[src/rtl/decoder_rr_arbiter_pkg.sv]
// Shared definitions for the decoder round-robin arbiter.
//   SEL_W  : select width driven to the 3-to-8 decoder
//   N_REQ  : number of requesters (one per decoder output)
//   arb_state_e : arbiter FSM states
// Helpers compute the wrapped successor index and an "all except one" mask.
package decoder_arb_pkg;

  localparam int unsigned SEL_W = 3;
  localparam int unsigned N_REQ = 1 << SEL_W;

  typedef enum logic {
    IDLE  = 1'b0,
    GRANT = 1'b1
  } arb_state_e;

  // Successor index; wraps N_REQ-1 -> 0 through natural overflow.
  function automatic logic [SEL_W-1:0] next_idx(input logic [SEL_W-1:0] i);
    return i + SEL_W'(1);
  endfunction

  // Mask with every requester enabled except index i.
  function automatic logic [N_REQ-1:0] all_but(input logic [SEL_W-1:0] i);
    return ~(N_REQ'(1) << i);
  endfunction

endpackage

[src/rtl/decoder_rr_arbiter_pick.sv]
// Combinational round-robin picker.
// Ports:
//   req   in  N_REQ  request vector
//   mask  in  N_REQ  requesters eligible for this search
//   start in  SEL_W  first index examined; search wraps modulo N_REQ
//   found out 1      some bit of req & mask is set
//   idx   out SEL_W  first set bit of req & mask at or after start
module rr_pick
  import decoder_arb_pkg::*;
(
  input  logic [N_REQ-1:0] req,
  input  logic [N_REQ-1:0] mask,
  input  logic [SEL_W-1:0] start,
  output logic             found,
  output logic [SEL_W-1:0] idx
);

  logic [N_REQ-1:0] masked;
  logic [SEL_W-1:0] cand;

  assign masked = req & mask;

  // Linear scan from start; the SEL_W-bit add wraps the index for free.
  always_comb begin
    found = 1'b0;
    idx   = '0;
    cand  = '0;
    for (int unsigned k = 0; k < N_REQ; k++) begin
      cand = start + SEL_W'(k);
      if (!found && masked[cand]) begin
        found = 1'b1;
        idx   = cand;
      end
    end
  end

endmodule

[src/rtl/decoder_rr_arbiter.sv]
// Round-robin arbiter sharing one 3-to-8 decoded resource among 8 requesters.
// sel/en drive the decoder directly, so its one-hot output is the grant vector.
// Ownership is bounded to MAX_HOLD consecutive cycles; when the limit is hit
// and nobody else is waiting, the same owner is re-granted with a fresh pulse.
// Ports:
//   clk          in   rising-edge clock
//   rst          in   synchronous reset, active-high
//   req          in   level request per requester, bit k = requester k
//   sel          out  current owner index (decoder select)
//   en           out  grant active (decoder enable)
//   grant_start  out  one-cycle pulse on the first cycle of every grant
module decoder_rr_arbiter
  import decoder_arb_pkg::*;
#(
  parameter int unsigned MAX_HOLD = 4
) (
  input  logic             clk,
  input  logic             rst,
  input  logic [N_REQ-1:0] req,
  output logic [SEL_W-1:0] sel,
  output logic             en,
  output logic             grant_start
);

  localparam int unsigned          HOLD_W    = $clog2(MAX_HOLD + 1);
  localparam logic [HOLD_W-1:0]    HOLD_LAST = HOLD_W'(MAX_HOLD - 1);

  arb_state_e        state_q, state_d;
  logic [SEL_W-1:0]  sel_q,   sel_d;
  logic              en_q,    en_d;
  logic              gs_q,    gs_d;
  logic [HOLD_W-1:0] hold_q,  hold_d;
  logic [SEL_W-1:0]  last_q,  last_d;

  logic [N_REQ-1:0]  pick_mask;
  logic [SEL_W-1:0]  pick_start;
  logic              pick_found;
  logic [SEL_W-1:0]  pick_idx;
  logic              keep;

  // One picker serves both searches: from IDLE every requester is eligible
  // starting after the last owner; from GRANT the current owner is masked out
  // so the picker answers "is anyone else waiting".
  always_comb begin
    if (state_q == GRANT) begin
      pick_mask  = all_but(sel_q);
      pick_start = next_idx(sel_q);
    end else begin
      pick_mask  = '1;
      pick_start = next_idx(last_q);
    end
  end

  rr_pick u_pick (
    .req   (req),
    .mask  (pick_mask),
    .start (pick_start),
    .found (pick_found),
    .idx   (pick_idx)
  );

  assign keep = req[sel_q] && (hold_q < HOLD_LAST);

  always_comb begin
    state_d = state_q;
    sel_d   = sel_q;
    en_d    = en_q;
    gs_d    = 1'b0;
    hold_d  = hold_q;
    last_d  = last_q;
    unique case (state_q)
      IDLE: begin
        if (pick_found) begin
          state_d = GRANT;
          sel_d   = pick_idx;
          en_d    = 1'b1;
          gs_d    = 1'b1;
          hold_d  = '0;
          last_d  = pick_idx;
        end
      end
      GRANT: begin
        if (keep) begin
          hold_d = hold_q + HOLD_W'(1);
        end else if (pick_found) begin
          sel_d  = pick_idx;
          gs_d   = 1'b1;
          hold_d = '0;
          last_d = pick_idx;
        end else if (req[sel_q]) begin
          gs_d   = 1'b1;
          hold_d = '0;
        end else begin
          state_d = IDLE;
          en_d    = 1'b0;
          hold_d  = '0;
        end
      end
      default: begin
        state_d = IDLE;
        en_d    = 1'b0;
      end
    endcase
  end

  always_ff @(posedge clk) begin
    if (rst) begin
      state_q <= IDLE;
      sel_q   <= '0;
      en_q    <= 1'b0;
      gs_q    <= 1'b0;
      hold_q  <= '0;
      last_q  <= SEL_W'(N_REQ - 1);
    end else begin
      state_q <= state_d;
      sel_q   <= sel_d;
      en_q    <= en_d;
      gs_q    <= gs_d;
      hold_q  <= hold_d;
      last_q  <= last_d;
    end
  end

  assign sel         = sel_q;
  assign en          = en_q;
  assign grant_start = gs_q;

endmodule

[config.mk]
export PLATFORM = ihp-sg13g2
export DESIGN_NAME = decoder_rr_arbiter
export DESIGN_NICKNAME = d
export VERILOG_FILES = /design/src/rtl/decoder_rr_arbiter_pkg.sv /design/src/rtl/decoder_rr_arbiter_pick.sv /design/src/rtl/decoder_rr_arbiter.sv
export SDC_FILE = /design/constraint.sdc
export NUM_CORES = 1
export LEC_CHECK = 0
export ABC_AREA = 1
export BUFFER_PORTS_ARGS = -buffer_cell sg13g2_buf_2
export CAP_MARGIN = 20
export CORE_ASPECT_RATIO = 0.9
export CORE_UTILIZATION = 32
export DETAILED_ROUTE_END_ITERATION = 12
export SLEW_MARGIN = 5
export SYNTH_ARGS = -nofsm -noshare
export SYNTH_HDL_FRONTEND = slang
export SYNTH_SLANG_ARGS = --single-unit
[constraint.sdc]
create_clock -name clk -period 5.4 [get_ports clk]
set_input_delay 0.54 -clock clk [delete_from_list [all_inputs] [get_ports clk]]
set_output_delay 0.54 -clock clk [all_outputs]
set_load 0.005 [all_outputs]
==> impl_metrics.csv, run 1 <==
group,metric,value,unit
outcome,status,"finished clean",
layout,areaGrowthSynthToFinish,11.35,%
logic_synthesis,yosysSeqAreaShare,24.79,%
cts,clockBufferDepth,2,
pwr,vdd_drop_max,2.521,mV
detailed_routing,drt_wl_total,4359,um
sta,drv_fanout,0,
sta,fin_crit_sh,43.60,%
logic_synthesis,synth_top_area_cell,"dfrbpq_1",
worst_setup_path,critPathLaunchType,"register",
logic_synthesis,netlist_instances,211,
worst_setup_path,critPathMaxFanout,8,
logic_synthesis,synth_cell_types,24,
die,boundaryPins,15,
worst_setup_path,path_cells,"inv_4 -> buf_1 -> nand2_1 -> nand2_1 -> xnor2_1 -> nand3_1 -> nand3_1 -> nand2_1 -> nor2_2 -> nand3_1 -> nor3_2 -> nand3_1 -> nand2_2 -> buf_1 -> nor2_1 -> nand2_1 -> a21oi_1",
cts,cts_tree,"done",
worst_setup_path,cp_slowest_cell,"dfrbpq_1",
detailed_routing,wl_per_cell,18.09,um
global_routing,grt_usage,4.539,%
cts,cts.reportedPaths.clkPinSlew,40,ps
layout,post-route-util,37.06,%
cts,clock_sinks,11,
cts,cts_resized,0,
worst_setup_path,critical-path-top-delay-family,"simple AND/OR/NAND/NOR gates",
detailed_routing,drc,0,
worst_setup_path,path_buf_inv,3,
worst_setup_path,slowest_delay,270,ps
logic_synthesis,synth_warnings,1,
logic_synthesis,synthTopCellsByArea,"dfrbpq_1 25%, nand2_1 20%, nand3_1 16%",
global_routing,grt_pass1_wl,7336,um
sta,setup_viol,0,
cts,cts-root-buf,"buf_4",
pwr,power_leakage,259.2,nW
sta,tns,0,ps
layout,final_nets,252,
logic_synthesis,syn_area,0.002174,mm2
detailed_routing,dr.pass1.iters,4,
placement,portBuffers,14,
global_routing,grt_overflow_total,0,
sta,fin_crit,2354,ps
cts,clkLatencyLatePin,170,ps
pwr,power_density,218.4,mW/mm2
cts,cts_made_buffers,3,
sta,fmax,0.4247,GHz
detailed_routing,vias_per_cell,5.693,
worst_setup_path,path_class,"register to register",
die,start_util,33.28,%
worst_setup_path,cp-end-kind,"register",
die,num_tap_cells,0,
flow_run,timing.max_cap.violations,0,
cts,htree_levels,1,
detailed_routing,vias,1372,
sta,worst_hold_slack,295.4,ps
logic_synthesis,syn_area_per_cell,10.30,um2
die,core_area,0.006532,mm2
logic_synthesis,synth_top_area_share,24.79,%
sta,final-hold-violation-count,0,
layout,drive_gt1_share,9.544,%
die,fp.dieH,113.2,um
global_routing,antenna_found_initial,0,
sta,finClkSkew,1.736,ps
sta,timing_max_transition_violations_final,0,
sta,rsz0062_at_grt,"false",
sta,worstMarginPinSlew,406.8,ps
detailed_routing,ant_nets,0,
worst_setup_path,worstPathRequired,5440,ps
placement,hpwl,3747,um
worst_hold_path,hold_class,"register to register",
placement,gp_congestion,0.4891,
die,dieArea,0.01380,mm2
detailed_routing,drt_iter0_markers,104,
layout,diodes,0,
die,chipWidth,121.9,um
global_routing,grt_max_degree,9,
die,fp-row-count,20,
cts,cts_hold_buf,0,
worst_setup_path,arrival,2400,ps
global_routing,grt_pass1_vias,1339,
sta,relSlewSlack,83.77,%
cts,cts_setup_buffers,0,
logic_synthesis,yosys_register_bits,11,
-- registers in the layout (all words and copies together), names as in the netlist --
signal	cells
en	1
last_q	3
grant_start	1
state_q	1
hold_q	2
sel	3
-- power by group --
group / internal, mW / switching, mW
clock network: 0.0210 / 0.0173
logic: 0.121 / 0.216
registers: 0.140 / 0.0133
total: 0.281 / 0.247
-- Yosys cell counts --
master     n
nor2_1    21
buf_1      2
nand2_2    2
nor2b_1    4
and3_1     1
inv_1     26
nand2_1   61
xnor2_1    3
nand3b_1   1
dfrbpq_1  11
a21oi_2    1
buf_8      1
or2_1      1
inv_4      1
nor2_2     1
nor3_2     1
a21o_1     1
nand3_1   39
nand2b_1   4
o21ai_1    4
nor3_1     3
a22oi_1    4
tiehi      1
a21oi_1   17
-- stage by stage --
step	instances	power [mW]	instance area, um2	setup slack [ps]
final	241	0.5286	2420	3046
after global routing	241	0.5820	2420	2703
after floorplan	221	0.4127	2246	3656
after CTS	241	0.5261	2420	3036
after global placement	237	0.4901	2371	3082
after detailed placement	237	0.4873	2371	3047
-- metal layers --
layer / wire (um) / up-vias / global-route usage (%)
Metal1: - / 740 / -
Metal2: 2329 / 603 / 11.65
Metal3: 1911 / 29 / 7.034
Metal4: 118 / 0 / 0
Metal5: 0 / - / 0
-- placed cells by master, fill, tap and decap left out, types with 2 or more instances in the layout --
cell,n
tiehi,11
xnor2_1,3
buf_1,5
nand2_1,61
nand3_1,39
a21oi_1,17
buf_4,3
buf_2,14
nor2b_1,4
nand2_2,2
nor3_1,3
inv_1,27
o21ai_1,4
dfrbpq_1,11
nand2b_1,4
a22oi_1,4
nor2_1,21
-- worst min-delay path: stages, from the launching register on --
cell and delay (ps):
dfrbpq_1 180, a21oi_1 40, nor3_1 40
-- final timing paths --
kind                start     end  slack [ps]  cells past startpoint
setup / recovery  state_q  sel[0]        3050                     17
hold / removal         en      en         300                      2
setup reg to reg  state_q  sel[0]        3050                     17
hold reg to reg        en      en         300                      2
-- kinds of logic after synthesis --
group                     Yosys count  share of synthesized area [%]
other                               1                         0.3339
AOI/OAI and AO/OA                  27                          12.01
buffers and inverters              30                          8.765
and+or+nand+nor                   139                          52.09
xor gates and xnor gates            3                          2.003
DFF                                11                          24.79
-- final cells by class --
| class | instances | area, um2 |
|---|---|---|
| clock buffer | 3 | 43.55 |
| timing repair buffer | 19 | 163.3 |
| clock inverter | 1 | 5.443 |
| multi-input combinational | 169 | 1437 |
| sequential | 11 | 538.9 |
| inverter | 27 | 152.4 |
| tie | 11 | 79.83 |
| fill | 458 | 4111 |
Power figures use the tool's default switching activity.
==> inputs of run 2 (changes only) <==
Clock period 5.4 ns to 2.3 ns, I/O delays scaled along.
==> run 2 against run 1 <==
Non-clock buffer count increased by 6. Die area unchanged. Global-route usage increased by 0.11 points. Sequential share of layout area decreased by 0.41 points.
==> impl_metrics.csv, run 2 (synthesized netlist as in run 1, its figures left out) <==
group,metric,value,unit
sta,fin_crit,2078,ps
worst_setup_path,cp-end-kind,"register",
die,fp-row-count,20,
worst_setup_path,critical-path-top-delay-family,"simple AND/OR/NAND/NOR gates",
worst_setup_path,r2r-start,"state_q",
worst_setup_path,cp_slowest_cell,"dfrbpq_1",
placement,portBuffers,14,
cts,clock_sinks,11,
layout,areaGrowthSynthToFinish,13.44,%
layout,fin_cells,247,
layout,diodes,0,
sta,rsz0062_at_grt,"false",
cts,cts_setup_buffers,0,
placement,dp_cells,240,
detailed_routing,drt_iter0_markers,81,
placement,hpwl,3806,um
cts,cts_hold_buf,0,
worst_setup_path,crit_start,"state_q",
layout,final_nets,258,
worst_hold_path,min_from,"rst",
cts,cts.reportedPaths.clkPinSlew,40,ps
sta,final-hold-violation-count,0,
worst_setup_path,path_buf_inv,2,
cts,cts_made_buffers,3,
worst_setup_path,path_cells,"nand2_1 -> o21ai_1 -> xnor2_1 -> inv_1 -> nand3_1 -> nand2_1 -> nor2_2 -> nand3_1 -> nor3_2 -> nand3_1 -> nand2_2 -> buf_1 -> nand2_1 -> a21oi_1",
pwr,power_density,511.5,mW/mm2
global_routing,grt_max_degree,9,
die,core_area,0.006532,mm2
cts,cts_resized,0,
cts,htree_levels,1,
worst_setup_path,critPathMaxFanout,7,
placement,postPlaceCellArea,0.002395,mm2
cts,cts-root-buf,"buf_4",
layout,drive_gt1_share,9.717,%
layout,multi_input_area,0.001437,mm2
die,dieArea,0.01380,mm2
sta,worst_hold_slack,212.3,ps
layout,regArea,538.9,um2
detailed_routing,dr.pass1.iters,4,
global_routing,antenna_found_initial,0,
layout,final_common_cell,"nand2_1",
detailed_routing,vias,1430,
detailed_routing,wl_per_cell,17.97,um
global_routing,grt_usage,4.645,%
pwr,power_leakage,258.7,nW
worst_setup_path,critPathLaunchType,"register",
worst_setup_path,path_class,"register to register",
die,boundaryPins,15,
worst_setup_path,arrival,2130,ps
worst_setup_path,slowest_delay,270,ps
sta,setup_viol,0,
layout,nFillCells,449,
pwr,total_power,1.261,mW
worst_setup_path,rrSetupSlack,220,ps
flow_run,timing.max_cap.violations,0,
global_routing,grt_pass1_vias,1401,
sta,finClkSkew,1.089,ps
detailed_routing,ant_nets,0,
die,fp.dieH,113.2,um
cts,cts_tree,"done",
placement,gp_congestion,0.4678,
sta,drv_fanout,0,
global_routing,grt_pass1_wl,7387,um
sta,timing_max_transition_violations_final,0,
layout,final_cell_mix,"61 x nand2_1, 39 x nand3_1, 27 x inv_1",
sta,relSlewSlack,87.43,%
pwr,vdd_drop_max,4.324,mV
sta,tns,0,ps
detailed_routing,vias_per_cell,5.789,
die,chipWidth,121.9,um
die,start_util,33.28,%
die,num_tap_cells,0,
sta,worstMarginPinSlew,315.1,ps
detailed_routing,drc,0,
sta,fin_crit_sh,90.34,%
layout,fin_area,0.002466,mm2
worst_setup_path,worstPathRequired,2350,ps
detailed_routing,drt_wl_total,4438,um
worst_hold_path,hold_class,"primary input to register",
global_routing,grt_overflow_total,0,
cts,clkLatencyLatePin,170,ps
sta,fmax,0.4813,GHz
outcome,status,"finished clean",
cts,clockBufferDepth,2,
run 2: worst register-to-register path, stage by stage (launching register included):
cell,delay [ps]
dfrbpq_1,270
nand2_1,140
o21ai_1,170
xnor2_1,230
inv_1,80
nand3_1,80
nand2_1,110
nor2_2,110
nand3_1,150
nor3_2,110
nand3_1,160
nand2_2,90
buf_1,120
nand2_1,60
a21oi_1,70
run 2: report_power, final:
group          switching, mW  internal [mW]  total, mW
Sequential            0.0287          0.329      0.358
Combinational          0.521          0.294      0.814
Clock                 0.0398         0.0492     0.0892
run 2: final timing paths:
path               end  depth (start not counted)
max             sel[2]                         14
min          hold_q[0]                          2
max reg2reg     sel[2]                         14
min reg2reg         en                          2
run 2: per-layer routing:
metal   vias to the layer above  wire length [um]  global-route usage [%]
Metal5                        -                 0                       0
Metal4                        0               270                  0.3092
Metal3                       52              1836                   7.141
Metal2                      624              2330                   11.68
Metal1                      754                 -                       -
run 2: final cells by class:
| cell class | count | area share (%) |
|---|---|---|
| Timing Repair Buffer | 25 | 8.462 |
| Clock buffer | 3 | 1.766 |
| Clock inverter | 1 | 0.2208 |
| Sequential cell | 11 | 21.85 |
| Inverter | 27 | 6.181 |
| Multi-Input combinational cell | 169 | 58.28 |
| Tie cell | 11 | 3.238 |
run 2: metrics by stage:
| stage | utilization (%) | worst slack [ps] |
|---|---|---|
| 6_report | 37.75 | 222.1 |
| 3_5_place_dp | 36.67 | 171.0 |
| 4_1_cts | 37.42 | 151.4 |
| 3_3_place_gp | 36.67 | 214.2 |
| 5_1_grt | 37.75 | 4.505 |
| 2_1_floorplan | - | 556.4 |
==> inputs of run 3 (changes only) <==
Settings changed: BUFFER_PORTS_ARGS -buffer_cell sg13g2_buf_2 to default, DONT_BUFFER_PORTS from default to 1.
==> run 3 against run 2 <==
Total power shrank 2.7%. Hold slack lost 100 ps. Clock power shrank 1%. Sequential share of layout area grew 1.4 points. First-iteration DRC count shrank 40%. Critical endpoint is now grant_start. Critical path depth grew 2. Core utilization shrank 2.0 points. Final area shrank 5.4%.
==> impl_metrics.csv, run 3 (synthesized netlist as in run 1, its figures left out) <==
group,metric,value,unit
outcome,status,"finished clean",
layout,post-route-util,35.72,%
detailed_routing,drc,0,
global_routing,grt_overflow_total,0,
global_routing,grt_usage,4.381,%
sta,tns,0,ps
sta,finClkSkew,1.641,ps
sta,drv_fanout,0,
cts,clkLatencyLatePin,170,ps
sta,fmax,0.4944,GHz
cts,clockBufferDepth,2,
sta,setup_viol,0,
worst_setup_path,crit_start,"sel[1]",
worst_setup_path,path_buf_inv,4,
sta,fin_crit_sh,87.94,%
die,start_util,33.28,%
layout,nFillCells,470,
pwr,power_density,525.9,mW/mm2
layout,areaGrowthSynthToFinish,7.346,%
pwr,vdd_drop_max,4.043,mV
worst_hold_path,min_from,"rst",
worst_setup_path,crit_cells,16,
detailed_routing,vias_per_cell,5.706,
detailed_routing,vias,1318,
sta,worstMarginPinSlew,255.2,ps
worst_setup_path,cp_slowest_cell,"dfrbpq_1",
cts,cts_tree,"done",
placement,dp_cells,226,
cts,cts_made_buffers,3,
layout,final_common_cell,"nand2_1",
cts,cts-root-buf,"buf_4",
worst_setup_path,critical-path-top-delay-family,"simple AND/OR/NAND/NOR gates",
worst_hold_path,hold_class,"primary input to register",
worst_setup_path,arrival,2070,ps
worst_setup_path,cp-end-kind,"register",
layout,fin_cells,231,
layout,final_cell_mix,"60 x nand2_1, 39 x nand3_1, 27 x inv_1",
detailed_routing,dr.pass1.iters,4,
sta,timing_max_transition_violations_final,0,
worst_setup_path,critPathMaxFanout,7,
pwr,power_leakage,262.9,nW
placement,gp_congestion,0.4596,
cts,cts.reportedPaths.clkPinSlew,40,ps
cts,htree_levels,1,
worst_setup_path,path_cells,"inv_1 -> nand2_1 -> nand2_1 -> xnor2_1 -> nand3_1 -> nand3_1 -> nand2_1 -> nor2_2 -> nand3_1 -> nor3_2 -> nand3_1 -> buf_1 -> inv_1 -> nand2_1 -> inv_1 -> nor3_1",
detailed_routing,drt_iter0_markers,49,
worst_setup_path,rr_worst_depth,16,
global_routing,grt_max_degree,12,
global_routing,antenna_found_initial,0,
sta,relSlewSlack,89.82,%
die,boundaryPins,15,
detailed_routing,drt_wl_total,4149,um
detailed_routing,wl_per_cell,17.96,um
global_routing,grt_pass1_wl,7149,um
cts,cts_hold_buf,0,
worst_setup_path,r2r-start,"sel[1]",
pwr,total_power,1.227,mW
worst_setup_path,reg2reg_to,"grant_start",
detailed_routing,ant_nets,0,
layout,diodes,0,
sta,final-hold-violation-count,0,
worst_setup_path,rrSetupSlack,280,ps
die,fp.dieH,113.2,um
global_routing,grt_pass1_vias,1302,
worst_hold_path,min_to,"hold_q[1]",
placement,hpwl,3614,um
worst_setup_path,slowest_delay,260,ps
die,dieArea,0.01380,mm2
worst_hold_path,worst_hold_path.num_cells,1,
layout,drive_gt1_share,6.061,%
detailed_routing,routed-wl-metal3,1863,um
die,fp-row-count,20,
sta,fin_crit,2023,ps
die,num_tap_cells,0,
cts,clock_sinks,11,
detailed_routing,metal4WireLength,18,um
detailed_routing,wl_metal2,2258,um
layout,final_nets,242,
flow_run,timing.max_cap.violations,0,
die,chipWidth,121.9,um
worst_setup_path,critPathLaunchType,"register",
worst_setup_path,path_class,"register to register",
die,core_area,0.006532,mm2
worst_setup_path,worstPathRequired,2350,ps
placement,portBuffers,0,
[run 3: worst register-to-register path, stage delays in order (launching register included)]
cell and delay [ps]:
dfrbpq_1 260, inv_1 70, nand2_1 40, nand2_1 80, xnor2_1 220, nand3_1 160, nand3_1 90, nand2_1 90
nor2_2 100, nand3_1 160, nor3_2 110, nand3_1 180, buf_1 110, inv_1 60, nand2_1 80, inv_1 60
nor3_1 40
[run 3: stage by stage]
stage          cell area, um2  setup slack, ps  hold slack (ps)
2_1_floorplan            2246            556.4            277.5
3_3_place_gp             2268            258.1            286.8
3_5_place_dp             2268            226.2            287.7
4_1_cts                  2317            208.7            110.7
5_1_grt                  2333           -6.448            103.1
6_report                 2333            277.3            111.3
[run 3: per-layer routing]
metal / GRT usage, % / part of all wire [%] / vias to the layer above
Metal3: 6.954 / 45 / 8
Metal2: 11.03 / 54 / 588
Metal1: - / - / 720
Metal4: 0 / 0.43 / 2
Metal5: 0 / 0.22 / -
[run 3: cell type report]
type | instances | area [um2] | share of cell area, %
multi-input cells | 169 | 1441 | 61.74
flip-flops and latches | 11 | 542.5 | 23.25
inverters | 27 | 152.4 | 6.532
tie cells | 11 | 79.83 | 3.421
repair buffers | 9 | 68.95 | 2.955
clock buffers | 3 | 43.55 | 1.866
clock inverters | 1 | 5.443 | 0.2333
[run 3: worst max path at each step]
stage	endpoint	slack, ps
final	grant_start	280
after global routing	state_q	-6
after CTS	sel[0]	210
after detailed placement	sel[0]	230
after global placement	sel[0]	260
after floorplan	sel[2]	560
[run 3: report_power, final]
part           internal (mW)  switching [mW]
sequential             0.331          0.0304
combinational          0.279           0.499
clock                 0.0492          0.0386
[run 3: timing repair]
action	CTS	global route
gates resized for setup	0	4
setup endpoints to repair	0	8
setup buffers	0	1
